===== src/rtl/booth_multiplier_seq_if.sv =====
// Start/done handshake bundle for booth_multiplier_seq.
// The abort signal exists only when MUL_ABORT_EN is defined.
interface booth_multiplier_seq_if #(
  parameter int WIDTH = 32
);
  logic                   start;
  logic [WIDTH-1:0]       multiplicand;
  logic [WIDTH-1:0]       multiplier;
  logic                   ready;
  logic                   busy;
  logic                   done;
  logic [2*WIDTH-1:0]     product;
`ifdef MUL_ABORT_EN
  logic                   abort;
`endif

  modport master (
`ifdef MUL_ABORT_EN
    output abort,
`endif
    output start, multiplicand, multiplier,
    input  ready, busy, done, product
  );

  modport slave (
`ifdef MUL_ABORT_EN
    input  abort,
`endif
    input  start, multiplicand, multiplier,
    output ready, busy, done, product
  );
endinterface


===== src/rtl/booth_multiplier_seq.sv =====
// Sequential radix-2 Booth signed multiplier, WIDTH+1 cycles from accepted start to done.
// Optional MUL_ABORT_EN adds an abort input that cancels a running multiply.
module booth_multiplier_seq #(
  parameter int WIDTH = 32
) (
  input logic                   clk,
  input logic                   rst_n,
  booth_multiplier_seq_if.slave bus
);
  localparam int CW = $clog2(WIDTH + 1);

  typedef enum logic [1:0] {
    ST_IDLE = 2'd0,
    ST_RUN  = 2'd1,
    ST_DONE = 2'd2
  } state_t;

  state_t               state_r;
  state_t               state_s;
  logic [WIDTH:0]       a_r;
  logic [WIDTH-1:0]     qreg_r;
  logic                 q1_r;
  logic [WIDTH:0]       mx_r;
  logic [WIDTH:0]       negm_r;
  logic [CW-1:0]        count_r;
  logic [2*WIDTH-1:0]   product_r;
  logic                 ready_r;
  logic                 busy_r;
  logic                 done_r;
  logic [WIDTH:0]       sum_s;
  logic [WIDTH:0]       a_step_s;
  logic [WIDTH-1:0]     q_step_s;
  logic                 abort_s;
  logic [WIDTH:0]       mx_load_s;

`ifdef MUL_ABORT_EN
  assign abort_s = bus.abort;
`else
  assign abort_s = 1'b0;
`endif

  // Guard bit keeps the most negative multiplicand exact when negated.
  assign mx_load_s = {bus.multiplicand[WIDTH-1], bus.multiplicand};

  // Booth add/subtract followed by arithmetic right shift of {A,Q,q_1}.
  always_comb begin
    sum_s = a_r;
    case ({qreg_r[0], q1_r})
      2'b01:   sum_s = a_r + mx_r;
      2'b10:   sum_s = a_r + negm_r;
      default: sum_s = a_r;
    endcase
    a_step_s = {sum_s[WIDTH], sum_s[WIDTH:1]};
    q_step_s = {sum_s[0], qreg_r[WIDTH-1:1]};
  end

  // Next-state decode.
  always_comb begin
    state_s = state_r;
    case (state_r)
      ST_IDLE: begin
        if (bus.start) begin
          state_s = ST_RUN;
        end else begin
          state_s = ST_IDLE;
        end
      end
      ST_RUN: begin
        if (abort_s) begin
          state_s = ST_IDLE;
        end else if (count_r == CW'(1)) begin
          state_s = ST_DONE;
        end else begin
          state_s = ST_RUN;
        end
      end
      ST_DONE: state_s = ST_IDLE;
      default: state_s = ST_IDLE;
    endcase
  end

  // State register and handshake flags, registered from the next state.
  always_ff @(posedge clk or negedge rst_n) begin
    if (!rst_n) begin
      state_r <= ST_IDLE;
      ready_r <= 1'b1;
      busy_r  <= 1'b0;
      done_r  <= 1'b0;
    end else begin
      state_r <= state_s;
      ready_r <= (state_s == ST_IDLE);
      busy_r  <= (state_s == ST_RUN);
      done_r  <= (state_r == ST_DONE);
    end
  end

  // Datapath: operand load, Booth iteration and product capture.
  always_ff @(posedge clk or negedge rst_n) begin
    if (!rst_n) begin
      a_r       <= {(WIDTH+1){1'b0}};
      qreg_r    <= {WIDTH{1'b0}};
      q1_r      <= 1'b0;
      mx_r      <= {(WIDTH+1){1'b0}};
      negm_r    <= {(WIDTH+1){1'b0}};
      count_r   <= {CW{1'b0}};
      product_r <= {(2*WIDTH){1'b0}};
    end else begin
      case (state_r)
        ST_IDLE: begin
          if (bus.start) begin
            a_r     <= {(WIDTH+1){1'b0}};
            qreg_r  <= bus.multiplier;
            q1_r    <= 1'b0;
            mx_r    <= mx_load_s;
            negm_r  <= ~mx_load_s + {{WIDTH{1'b0}}, 1'b1};
            count_r <= CW'(WIDTH);
          end else begin
            count_r <= count_r;
          end
        end
        ST_RUN: begin
          if (!abort_s) begin
            a_r     <= a_step_s;
            qreg_r  <= q_step_s;
            q1_r    <= qreg_r[0];
            count_r <= count_r - CW'(1);
          end else begin
            count_r <= {CW{1'b0}};
          end
        end
        ST_DONE: product_r <= {a_r[WIDTH-1:0], qreg_r};
        default: count_r <= {CW{1'b0}};
      endcase
    end
  end

  assign bus.ready   = ready_r;
  assign bus.busy    = busy_r;
  assign bus.done    = done_r;
  assign bus.product = product_r;
endmodule


===== src/flat_wrapper.sv =====
// flat-port wrapper written by rule: the top's interface ports become plain ports
module booth_multiplier_seq_flat 
#(
  parameter int WIDTH = 32
)
  (clk, rst_n, bus_start, bus_multiplicand, bus_multiplier, bus_ready, bus_busy, bus_done, bus_product);
  booth_multiplier_seq_if #(.WIDTH(WIDTH)) bus_i ();
  input logic clk;
  input logic rst_n;
  input wire logic [$bits(bus_i.start)-1:0] bus_start;
  input wire logic [$bits(bus_i.multiplicand)-1:0] bus_multiplicand;
  input wire logic [$bits(bus_i.multiplier)-1:0] bus_multiplier;
  output wire logic [$bits(bus_i.ready)-1:0] bus_ready;
  output wire logic [$bits(bus_i.busy)-1:0] bus_busy;
  output wire logic [$bits(bus_i.done)-1:0] bus_done;
  output wire logic [$bits(bus_i.product)-1:0] bus_product;
  assign bus_i.start = bus_start;
  assign bus_i.multiplicand = bus_multiplicand;
  assign bus_i.multiplier = bus_multiplier;
  assign bus_ready = bus_i.ready;
  assign bus_busy = bus_i.busy;
  assign bus_done = bus_i.done;
  assign bus_product = bus_i.product;
  booth_multiplier_seq #(.WIDTH(WIDTH)) u_core (.clk(clk), .rst_n(rst_n), .bus(bus_i));
endmodule

===== config.mk =====
export PLATFORM = ihp-sg13g2
export DESIGN_NAME = booth_multiplier_seq_flat
export DESIGN_NICKNAME = d
export VERILOG_FILES = /design/src/rtl/booth_multiplier_seq_if.sv /design/src/rtl/booth_multiplier_seq.sv /design/src/flat_wrapper.sv
export SDC_FILE = /design/constraint.sdc
export NUM_CORES = 1
export LEC_CHECK = 0
export ABC_AREA = 1
export BUFFER_PORTS_ARGS = -buffer_cell sg13g2_buf_4
export CAP_MARGIN = 20
export CORE_ASPECT_RATIO = 0.5
export CORE_MARGIN = 22
export CORE_UTILIZATION = 58
export CTS_CLUSTER_SIZE = 5
export DETAILED_ROUTE_END_ITERATION = 8
export GPL_TIMING_DRIVEN = 1
export PLACE_DENSITY_LB_ADDON = 0.1
export SYNTH_ARGS = -nofsm -noshare
export SYNTH_HDL_FRONTEND = slang
export SYNTH_SLANG_ARGS = --single-unit

===== constraint.sdc =====
create_clock -name clk -period 3.38 [get_ports clk]
set_clock_uncertainty 0.15 [all_clocks]
set_input_delay 0.338 -clock clk [delete_from_list [all_inputs] [get_ports clk]]
set_output_delay 0.338 -clock clk [all_outputs]
set_load 0.02 [all_outputs]

# Word level (Yosys, flattened, before mapping)
# Index checks and enable logic that the tools add are counted.
# W data, S select, Z words.
totals:
  ff_bits: 206
  latchBits: 0
  ramBits: 0
  mem_bits_ro: 0
  inputBits: 67
  out_inout_bits: 67
  word_cells: 42
  mem_count: 0
op_classes:
  n_addsub: 4
  n_mul: 0
  div_mod_pow: 0
  magnitude_cmp: 0
  n_eq_ne: 7
  shifts: 0
  muxes: 12
  n_bitwise: 2
  n_reduce_logical: 6
ops:
  columns: ["operator", "n"]
  rows:
  - ["$pmux W33 S2", 2]
  - ["$add A33 B33 Y33", 2]
  - ["$pmux W32 S2", 1]
  - ["$add A33 B1 Y33 const B", 1]
  - ["$mux W33", 1]
  - ["$not A33 Y33", 1]
  - ["$mux W32", 1]
  - ["$pmux W6 S3", 1]
  - ["$eq A2 B1 Y1 const B", 3]
  - ["$eq A6 B1 Y1 const B", 1]
  - ["$mux W6", 1]
  - ["$reduce_and A2 Y1", 3]
  - ["$sub A6 B1 Y6 const B", 1]
  - ["$eq A2 B2 Y1 const B", 2]
  - ["$logic_not A2 Y1", 2]
  - ["$pmux W2 S2", 1]
  - ["$mux W1", 2]
  - ["$mux W2", 1]
  - ["$ne A2 B2 Y1 const B", 1]
  - ["$pmux W1 S2", 1]
  - ["$reduce_bool A2 Y1", 1]
  - ["$not A1 Y1", 1]

# Longest topological paths before layout
# Gate-level depths: netlist (run 1).
logic_depth:
  word_depth: 4
  ltp_mapped: 55
  ltp_nobuf: 55

# Least setup slack after synthesis (run 1)
# OpenSTA, ideal clock, no wires.
synth_path:
  kind: "input -> register"
  start: "in bus_multiplicand[1]"
  end: "reg u_core.negm_r[30]"
  setup_time_ns: 0.127
  arrival_time_ns: 2.842
  t_required_ns: 3.103
  slack_ns: 0.261
  cell_stages: 55
  path_buffers: 0
  path_cell_list: "nor2_2 > inv_2 > nor2_2 > inv_2 > nor2_2 > inv_2 > nor2_2 > inv_2 > nor2_2 > inv_2 > nor2_2 > inv_2 > nor2_2 > inv_2 > nor2_2 > inv_2 > nor2_2 > inv_2 > [... 19 more ...] > inv_2 > nor2_2 > inv_2 > nor2_2 > inv_2 > nor2_2 > inv_2 > nor2_2 > nand2_2 > nor2_2 > nand2_2 > nor2_2 > nand2_2 > nor2_2 > inv_1 > nand2_1 > nand3_1 > o21ai_1"
synth_between:
  elab_chain_len: 2
synth_lines:
  columns: ["item", "line_no", "rtl"]
  rows:
  - ["start: declaration", "flat_wrapper.sv:11", "input wire logic [$bits(bus_i.multiplicand)-1:0] bus_multiplicand;"]
  - ["$not A33 Y33", "booth_multiplier_seq.sv:115", "negm_r <= ~mx_load_s + {{WIDTH{1'b0}}, 1'b1};"]
  - ["$add A33 B1 Y33", "booth_multiplier_seq.sv:115", null]
  - ["end signal: assignment", "booth_multiplier_seq.sv:104", "negm_r <= {(WIDTH+1){1'b0}};"]
  - ["end signal: assignment", "booth_multiplier_seq.sv:115", null]
  - ["end: declaration", "booth_multiplier_seq.sv:24", "logic [WIDTH:0] negm_r;"]
# No other way between the ends.
# A chain may end at the register's enable or synchronous reset.

# Worst setup path after layout (run 1)
layout_path:
  start: "in bus_multiplicand[1]"
  end: "reg u_core.negm_r[8]"
# Same word-level chain as after synthesis.

==> run_results.csv, run 1 <==
group,metric,value,unit
run_status,status,"finished with violations",
run_status,violations,"setup timing",
power_and_ir_drop,p_per_area,343,mW/mm2
clock_tree,ctsRootBufferMaster,"buf_8",
placed_design,numPortBuffers,133,
sta,finalSetupViolations,1,
detailed_routing,dr.pass1.iters,5,
placed_design,hpwl,27900,um
global_route,grt_max_degree,9,
sta,drv_fanout,0,
critical_path,crit_family,"buffers and inverters",
placed_design,place.gp.congestion,0.496,
synthesis,synthXorXnorAreaFrac,0.609,%
sta,min_period,3490,ps
sta,hold_viol,0,
cells_and_area,insertedDiodeCount,0,
synthesis,netlist_instances,1297,
sta,max_freq,286,MHz
synthesis,postSynthAreaPerCell,14.7,um2
critical_path,crit_top_cell,"buf_1",
clock_tree,clk_latency,310,ps
synthesis,ys_seq_area_share,52.1,%
clock_tree,ctsHoldBuffers,0,
sta,tightest_slew,389,ps
synthesis,syn_area,0.0191,mm2
job,drv_cap,0,
floorplan,start_util,59.7,%
synthesis,synth_top_flop_cell,"dfrbpq_1",
power_and_ir_drop,total_power,0.00838,W
floorplan,die_area,0.0518,mm2
sta,rsz0062_at_grt,"true",
critical_path,r2r_cells,37,
global_route,antenna_found_initial,0,
synthesis,synthSimpleGateAreaFrac,19.9,%
floorplan,die_w,300,um
critical_path,critical_path_buf_inv_count,41,
global_route,grt_overflow_total,0,
critical_path,cpMaxStageDelayCell,"o21ai_1",
detailed_routing,post-route-drc-count,0,
floorplan,num_rows,33,
sta,postLayoutSetupSlackWorst,-114,ps
clock_tree,cts_made_buffers,50,
critical_path,startpoint_type,"input port",
critical_path,crit_cells,51,
critical_path,crit_type,"in -> reg",
synthesis,synth_compound_area_share,16.4,%
placed_design,placed_cells,1495,
synthesis,yosysWarnings,1,
global_route,grt_usage,9.33,%
cells_and_area,layout-drive-gt1-share,17.7,%
worst_hold_path,whs_path_depth,3,
synthesis,synth_seq_cells,203,
floorplan,ios,134,
placed_design,placed_cell_area,0.0214,mm2
critical_path,critPathCaptureType,"flop",
synthesis,synth_nets,1364,
sta,drv_slew,0,
floorplan,core_area,0.0320,mm2
cells_and_area,fin_area,0.0244,mm2
cells_and_area,syn2layout_area_growth,28.0,%
cells_and_area,fin_nets,1683,
sta,relSlewSlack,84.5,%
clock_tree,clkTransAtPathRegs,20,ps
sta,layout_worst_path_cycle_share,103,%
clock_tree,clockBufferDepth,3,
detailed_routing,wl_per_cell,23.6,um
detailed_routing,dr.first_iter.drc_count,452,
clock_tree,clkSinkCount,203,
detailed_routing,wl,38200,um
worst_hold_path,hold_path.class,"in -> reg",
critical_path,max_stage_delay,90,ps
clock_tree,htree_levels,3,
power_and_ir_drop,leakage,671,nW
power_and_ir_drop,ir_drop,6.57,mV
floorplan,fp.dieH,172,um
floorplan,n_tap_cell,0,
critical_path,crit_required,3400,ps
synthesis,synth_comb_area_leader,"simple AND/OR/NAND/NOR gates",
global_route,grt_pass1_wl,58800,um
cells_and_area,stdcell_count,1622,
clock_tree,cts_tree,"built",
detailed_routing,ant_nets,0,
critical_path,critPathMaxFanout,3,
detailed_routing,viasPerCell,5.86,
detailed_routing,route.vias.total,9498,
global_route,grt_pass1_vias,9439,
synthesis,ys_types,26,
critical_path,crit_arrival,3520,ps
synthesis,muxShareOfSynthArea,2.77,%
area by class of cell:
class / count / area (um2)
timing repair buffer: 328 / 3370
sequential: 203 / 9950
fill: 1381 / 7560
clock inverter: 1 / 7.26
clock buffer: 57 / 2390
multi-input combinational: 847 / 7640
inverter: 186 / 1060
metal layers:
| layer | GRT usage (%) | wire length (um) | share of wire, % | vias up |
|---|---|---|---|---|
| Metal2 | 23.8 | 21300 | 56 | 4279 |
| Metal1 | - | - | - | 5004 |
| Metal5 | 0 | 0 | 0 | - |
| Metal4 | 0.224 | 1170 | 3.1 | 0 |
| Metal3 | 14.4 | 15800 | 41 | 215 |
metrics by stage:
stage          TNS [ps]  utilization, %  hold WS (ps)  setup slack (ps)
5_1_grt           -1100            76.4          51.3              -313
3_3_place_gp          0            67.0           141              17.0
3_5_place_dp      -40.6            67.0           138             -21.0
2_1_floorplan         0               -           121               261
4_1_cts               0            74.5          53.5              28.5
6_report           -114            76.4          80.1              -114
state kept, by name, summed over array words and instances (netlist names):
register	count
u_core.count_r	6
u_core.state_r	2
u_core.bus.ready	1
u_core.bus.done	1
u_core.mx_r	31
u_core.negm_r	33
u_core.qreg_r	32
u_core.bus.product	64
u_core.q1_r	1
u_core.a_r	32
final timing paths:
kind                                 startpoint  slack (ps)                      to
min reg2reg                   u_core.negm_r[32]         150       u_core.negm_r[32]
max                         bus_multiplicand[1]        -110        u_core.negm_r[8]
min                        bus_multiplicand[24]          80         u_core.mx_r[24]
max reg2reg                         u_core.q1_r         160          u_core.a_r[31]
min in group asynchronous                 rst_n         260         u_core.mx_r[18]
max in group asynchronous                 rst_n        2030  u_core.bus.product[36]
cells in the final DEF (no fill, tap or decap), types with 32 or more instances in the layout:
| cell type | n |
|---|---|
| nand3_1 | 52 |
| o21ai_1 | 120 |
| dfrbpq_1 | 201 |
| nand2_1 | 178 |
| nand2_2 | 33 |
| buf_4 | 133 |
| buf_1 | 190 |
| nor2_1 | 139 |
| a22oi_1 | 32 |
| a21oi_1 | 179 |
| buf_16 | 48 |
| inv_1 | 161 |
worst reg2reg max path: cells and delay by family, from the launching register on:
kind	cells	stage delay, ps
AND/OR/NAND/NOR	34	2480
flip-flops	1	190
AO/OA/AOI/OAI	1	180
buffers and inverters	2	110
cell families after synthesis:
group,count (synthesis)
XOR/XNOR,8
multiplexers,29
buffers and inverters,247
AO/OA/AOI/OAI,336
AND/OR/NAND/NOR,474
flip-flops,203
timing repair:
| item | CTS | global route |
|---|---|---|
| setup buffers | 0 | 69 |
| hold endpoints to repair | 0 | 0 |
| gates resized for setup | 0 | 30 |
| setup endpoints to repair | 0 | 12 |
power by group:
group          switching (W)  internal, W
registers           0.000150      0.00370
clock network       0.000890      0.00224
logic               0.000859     0.000543
cell usage after synthesis (2+ instances only):
library cell / count / share of area [%]
dfrbpq_1: 203 / 52
nand2_1: 198 / 7.5
a21oi_1: 181 / 8.6
inv_1: 164 / 4.7
nor2_1: 139 / 5.3
o21ai_1: 120 / 5.7
buf_1: 53 / 2.0
nand3_1: 52 / 2.5
a22oi_1: 32 / 1.8
nand2b_1: 29 / 1.4
mux2_1: 28 / 2.7
nor2_2: 26 / 1.5
inv_2: 22 / 0.84
nand2_2: 13 / 0.74
nand3b_1: 8 / 0.53
xnor2_1: 8 / 0.61
buf_8: 4 / 0.49
and2_1: 3 / 0.14
buf_2: 3 / 0.14
nor2b_1: 3 / 0.14
a21oi_2: 2 / 0.15
nor3_1: 2 / 0.095
(Power assumes the default switching activity.)
==> run 2: changes to the inputs <==
CORE_UTILIZATION = 53   (was 58)
clock period = 3 ns   (was 3.38 ns; I/O delays follow)
==> run 2 against run 1 <==
- the flow still finishes with violations (setup timing)
- total power rose by 19%
- register-to-register slack worse by 520 ps
- sequential cell count unchanged
- core utilization shrank 4.3 points
- final area is 4.5% higher
- sequential share of layout area fell by 1.8 points
- non-clock buffer count rose by 124
- clock-buffer cell count did not move
- hold slack lost 48 ps
- critical path type is now reg -> reg
- critical endpoint is now u_core.a_r[3]
==> run_results.csv, run 2 (synthesis gave the netlist of run 1 again) <==
group,metric,value,unit
cells_and_area,final_common_cell,"buf_1",
global_route,grt_usage,9.73,%
power_and_ir_drop,ir_drop,10.1,mV
sta,rsz0062_at_grt,"true",
critical_path,startpoint_type,"flop",
critical_path,critPathCaptureType,"flop",
critical_path,max_stage_delay,180,ps
placed_design,numPortBuffers,133,
detailed_routing,wl,40600,um
sta,hold_viol,0,
sta,max_freq,297,MHz
worst_hold_path,whs_path_depth,3,
detailed_routing,top_layer_used,"Metal5",
critical_path,crit_arrival,3380,ps
critical_path,crit_start,"u_core.q1_r",
floorplan,core_area,0.0354,mm2
worst_hold_path,hold_path.class,"in -> reg",
cells_and_area,insertedDiodeCount,0,
detailed_routing,wl_per_cell,23.3,um
global_route,grt_pass1_wl,66000,um
sta,finalSetupViolations,14,
clock_tree,clockBufferDepth,3,
critical_path,crit_type,"reg -> reg",
cells_and_area,final_cell_mix,"buf_1 (292), dfrbpq_1 (202), a21oi_1 (171)",
sta,layout_worst_path_cycle_share,112,%
run_status,status,"finished with violations",
clock_tree,clkTransAtPathRegs,20,ps
critical_path,critPathMaxFanout,7,
cells_and_area,largest_reg_flops,64,
clock_tree,clkSinkCount,203,
sta,drv_fanout,0,
job,drv_cap,0,
floorplan,n_tap_cell,0,
placed_design,hpwl,28600,um
detailed_routing,routed-wl-metal3,16400,um
placed_design,placed_cell_area,0.0218,mm2
power_and_ir_drop,p_per_area,392,mW/mm2
detailed_routing,wl_metal2,22700,um
detailed_routing,post-route-drc-count,0,
sta,min_period,3360,ps
clock_tree,ctsRootBufferMaster,"buf_8",
cells_and_area,layout-drive-gt1-share,18.9,%
clock_tree,clk_latency,320,ps
floorplan,die_area,0.0556,mm2
detailed_routing,route.vias.total,10011,
clock_tree,htree_levels,3,
cells_and_area,fin_nets,1807,
global_route,grt_max_degree,9,
critical_path,cpMaxStageDelayCell,"dfrbpq_2",
global_route,grt_pass1_vias,10472,
sta,tightest_slew,365,ps
global_route,grt_overflow_total,0,
critical_path,crit_cells,40,
power_and_ir_drop,leakage,822,nW
sta,postLayoutSetupSlackWorst,-364,ps
critical_path,r2r_slack,-360,ps
critical_path,crit_top_cell,"buf_1",
cells_and_area,syn2layout_area_growth,33.8,%
cells_and_area,fin_area,0.0255,mm2
cells_and_area,final_util,72.0,%
critical_path,r2r_cells,40,
detailed_routing,wl_metal4,1500,um
floorplan,num_rows,35,
run_status,violations,"setup timing",
floorplan,start_util,53.8,%
critical_path,critical_path_buf_inv_count,30,
floorplan,ios,134,
critical_path,r2r-start,"u_core.q1_r",
clock_tree,cts_made_buffers,50,
critical_path,rr_endpoint,"u_core.a_r[3]",
clock_tree,cts_tree,"built",
detailed_routing,dr.first_iter.drc_count,519,
floorplan,die_w,312,um
detailed_routing,viasPerCell,5.73,
detailed_routing,ant_nets,0,
floorplan,fp.dieH,178,um
placed_design,place.gp.congestion,0.501,
critical_path,crit_path_end,"u_core.a_r[3]",
sta,drv_slew,0,
sta,relSlewSlack,85.4,%
critical_path,crit_family,"buffers and inverters",
critical_path,crit_required,3020,ps
global_route,antenna_found_initial,0,
detailed_routing,dr.pass1.iters,5,
[run 2: worst min path at each step]
stage	from	end	slack, ps
global placement	u_core.qreg_r[11]	u_core.bus.product[11]	140
detailed placement	u_core.qreg_r[12]	u_core.bus.product[12]	140
finish	bus_multiplicand[31]	u_core.negm_r[31]	30
global route	bus_multiplicand[31]	u_core.negm_r[31]	3
CTS	bus_multiplicand[31]	u_core.negm_r[31]	1
floorplan	u_core.negm_r[32]	u_core.negm_r[32]	120
[run 2: per-stage QoR]
step,setup TNS (ps),instances,power [W],worst slack (ps),hold slack [ps]
3_5_place_dp,-2050,1548,0.00589,-296,142
4_1_cts,-994,1789,0.00993,-126,1.34
3_3_place_gp,-1510,1548,0.00583,-258,140
5_1_grt,-7460,1746,0.0104,-649,2.54
2_1_floorplan,-242,1297,0.00541,-81.0,121
6_report,-2450,1746,0.0100,-364,32.0
[run 2: per-layer routing]
metal   vias to the layer above  global-route usage, %
Metal5                        -                      0
Metal4                        6                  0.562
Metal3                      244                   14.3
Metal2                     4496                   25.5
Metal1                     5265                      -
[run 2: cell type report]
class | instances | area (um2)
sequential | 203 | 9950
clock buffer | 57 | 2390
fill | 1649 | 9920
multi-input combinational | 847 | 7730
clock inverter | 1 | 7.26
inverter | 186 | 1060
timing repair buffer | 452 | 4380
[run 2: tightest hold or removal path, delay by kind of cell]
| family | cells | cell delay (ps) |
|---|---|---|
| buffers and inverters | 1 | 60 |
| AO/OA/AOI/OAI | 1 | 50 |
| AND/OR/NAND/NOR | 1 | 40 |
[run 2: what timing repair did]
| action | in CTS | in global routing |
|---|---|---|
| setup buffers | 191 | 29 |
| pin swaps | 18 | 33 |
| setup endpoints to repair | 6 | 25 |
| hold endpoints to repair | 0 | 1 |
| resized for setup | 23 | 51 |
| hold buffers | 0 | 1 |
[run 2: where the power goes]
group	total (W)	internal, W	switching [W]
clock network	0.00354	0.00253	0.00102
logic	0.00214	0.000939	0.00120
registers	0.00433	0.00416	0.000169
total	0.0100	0.00763	0.00238
==> run 3: changes to the inputs <==
--- a/config.mk
+++ b/config.mk
@@ -15,5 +15,6 @@
 export DETAILED_ROUTE_END_ITERATION = 8
 export GPL_TIMING_DRIVEN = 1
-export PLACE_DENSITY_LB_ADDON = 0.1
+export PLACE_DENSITY_LB_ADDON = 0.08
+export REMOVE_ABC_BUFFERS = 1
 export SYNTH_ARGS = -nofsm -noshare
 export SYNTH_HDL_FRONTEND = slang
==> constraint.sdc (replaced) <==
create_clock -name clk -period 3 [get_ports clk]
set_clock_uncertainty 0.15 [all_clocks]
set_input_delay 0.3 -clock clk [delete_from_list [all_inputs] [get_ports clk]]
set_output_delay 0.3 -clock clk [all_outputs]
set_load 0.05 [all_outputs]
==> run 3 against run 2 <==
- the flow still finishes with violations (setup timing)
- fmax decreased by 4.3%
- sequential cell count unchanged
- total power decreased by 0.21%
- critical path depth unchanged
- hold slack improved by 8.2 ps
- first-iteration DRC count decreased by 15%
- sequential power about the same
- global-route usage increased by 0.45 points
- combinational power about the same
- clock-buffer cell count unchanged
- worst setup slack got worse by 150 ps
- final area increased by 1.4%
- critical endpoint is now u_core.a_r[31]
- largest cell class unchanged
- highest routed layer is now Metal4
==> run_results.csv, run 3 (synthesis gave the netlist of run 1 again) <==
group,metric,value,unit
detailed_routing,dr.pass1.iters,4,
floorplan,fp.dieH,178,um
power_and_ir_drop,p_per_area,386,mW/mm2
cells_and_area,final_common_cell,"buf_1",
critical_path,r2r_cells,40,
sta,relSlewSlack,75.1,%
sta,drv_fanout,0,
power_and_ir_drop,total_power,0.00999,W
detailed_routing,wl_per_cell,23.3,um
power_and_ir_drop,switching_share,23.8,%
sta,min_period,3510,ps
floorplan,n_tap_cell,0,
power_and_ir_drop,ir_drop,13.3,mV
floorplan,die_w,312,um
sta,finalSetupViolations,16,
critical_path,rr_endpoint,"u_core.a_r[31]",
critical_path,crit_start,"u_core.q1_r",
critical_path,r2r_slack,-510,ps
detailed_routing,wl_metal4,1580,um
cells_and_area,fin_nets,1867,
clock_tree,htree_levels,3,
detailed_routing,ant_nets,0,
cells_and_area,multi_input_area,0.00769,mm2
floorplan,num_rows,35,
global_route,grt_max_degree,9,
worst_hold_path,hold_path.class,"in -> reg",
cells_and_area,fin_area,0.0259,mm2
placed_design,place.gp.congestion,0.512,
power_and_ir_drop,leakage,805,nW
placed_design,placed_cell_area,0.0224,mm2
detailed_routing,top_layer_used,"Metal4",
power_and_ir_drop,p_int,0.00761,W
clock_tree,clk_latency,320,ps
sta,postLayoutSetupSlackWorst,-514,ps
cells_and_area,fill_cells,1614,
detailed_routing,route.vias.total,10265,
placed_design,numPortBuffers,133,
critical_path,crit_top_cell,"nand2_2",
detailed_routing,wl_metal2,22300,um
sta,drv_slew,0,
global_route,antenna_found_initial,0,
clock_tree,clkSinkCount,203,
sta,layout_worst_path_cycle_share,117,%
worst_hold_path,min_to,"u_core.mx_r[7]",
power_and_ir_drop,power_frac_comb,21.1,%
sta,hold_viol,0,
cells_and_area,seqCellArea,0.00995,mm2
global_route,grt_usage,10.2,%
global_route,grt_pass1_wl,68500,um
critical_path,critPathMaxFanout,5,
cells_and_area,insertedDiodeCount,0,
cells_and_area,syn2layout_area_growth,35.7,%
detailed_routing,routed-wl-metal3,18200,um
global_route,grt_pass1_vias,10729,
critical_path,startpoint_type,"flop",
power_and_ir_drop,seq_power_share,43.4,%
worst_hold_path,holdCritStartpoint,"bus_multiplicand[7]",
floorplan,core_area,0.0354,mm2
clock_tree,ctsRootBufferMaster,"buf_8",
floorplan,ios,134,
clock_tree,cts_made_buffers,50,
sta,rsz0062_at_grt,"true",
global_route,grt_overflow_total,0,
critical_path,crit_required,3040,ps
cells_and_area,layout-drive-gt1-share,17.0,%
floorplan,die_area,0.0556,mm2
sta,tightest_slew,624,ps
critical_path,critPathCaptureType,"flop",
sta,max_freq,285,MHz
clock_tree,cts_tree,"built",
critical_path,max_stage_delay,190,ps
cells_and_area,final_cell_mix,"buf_1 (368), dfrbpq_1 (201), a21oi_1 (177)",
worst_hold_path,whs_path_depth,2,
detailed_routing,post-route-drc-count,0,
run_status,status,"finished with violations",
power_and_ir_drop,switchingPower,0.00238,W
power_and_ir_drop,p_clk_share,35.5,%
job,drv_cap,0,
critical_path,cpMaxStageDelayCell,"dfrbpq_2",
cells_and_area,largest_reg_flops,64,
clock_tree,clkTransAtPathRegs,20,ps
critical_path,crit_arrival,3550,ps
clock_tree,clockBufferDepth,3,
critical_path,r2r-start,"u_core.q1_r",
detailed_routing,dr.first_iter.drc_count,440,
cells_and_area,final_util,73.1,%
critical_path,crit_type,"reg -> reg",
detailed_routing,wl,42100,um
detailed_routing,viasPerCell,5.68,
placed_design,hpwl,29800,um
floorplan,start_util,53.8,%
run_status,violations,"setup timing",
==> run 3: cell types whose count changed in the layout (fill, tap and decap cells not counted), sizes merged <==
cell and delta:
buf +60
==> run 3: layer usage <==
layer,track usage [%],up-vias
Metal1,-,5383
Metal2,25.3,4641
Metal3,15.8,241
Metal4,0.832,0
Metal5,0,-
==> run 3: final cells by class <==
class,instances,area share [%]
clock buffers,57,9.23
inverters,186,4.11
flip-flops and latches,203,38.4
repair buffers,512,18.5
multi-input cells,847,29.7
clock inverters,1,0.0280
==> run 3: power by group through the flow <==
stage	Combinational, W	Clock (W)	Sequential [W]
after floorplan	0.00108	0	0.00430
after global placement	0.00165	0	0.00434
after detailed placement	0.00170	0	0.00435
after CTS	0.00203	0.00356	0.00432
after global routing	0.00239	0.00368	0.00436
final	0.00211	0.00355	0.00433
==> run 3: timing repair <==
item,in CTS,in global routing
gates resized for setup,19,35
setup buffers,142,38
endpoints found under the setup margin,8,25
hold buffers,1,0
hold endpoints to repair,1,0
pin swaps,6,24
==> run 3: critical path: cells and delay by family, from the launching register on <==
kind / cells / cell delay (ps)
AND/OR/NAND/NOR: 35 / 2560
buffers and inverters: 4 / 350
flip-flops: 1 / 190
AO/OA/AOI/OAI: 1 / 150
==> run 3: worst max path at each step <==
stage,endpoint,slack [ps],cells past startpoint
3_5_place_dp,u_core.negm_r[31],-320,55
6_report,u_core.a_r[31],-510,40
4_1_cts,u_core.a_r[4],-210,45
2_1_floorplan,u_core.negm_r[10],-1870,5
3_3_place_gp,u_core.negm_r[30],-240,56
5_1_grt,u_core.a_r[31],-810,40
==> run 3: stage by stage <==
| stage | hold slack (ps) | TNS (ps) | setup slack (ps) | instances |
|---|---|---|---|---|
| final | 40.2 | -3640 | -514 | 1806 |
| after detailed placement | 144 | -2720 | -319 | 1631 |
| after floorplan | 121 | -113410 | -1870 | 1236 |
| after global routing | 10.9 | -9230 | -813 | 1806 |
| after global placement | 137 | -1400 | -243 | 1631 |
| after CTS | 15.4 | -1580 | -215 | 1832 |
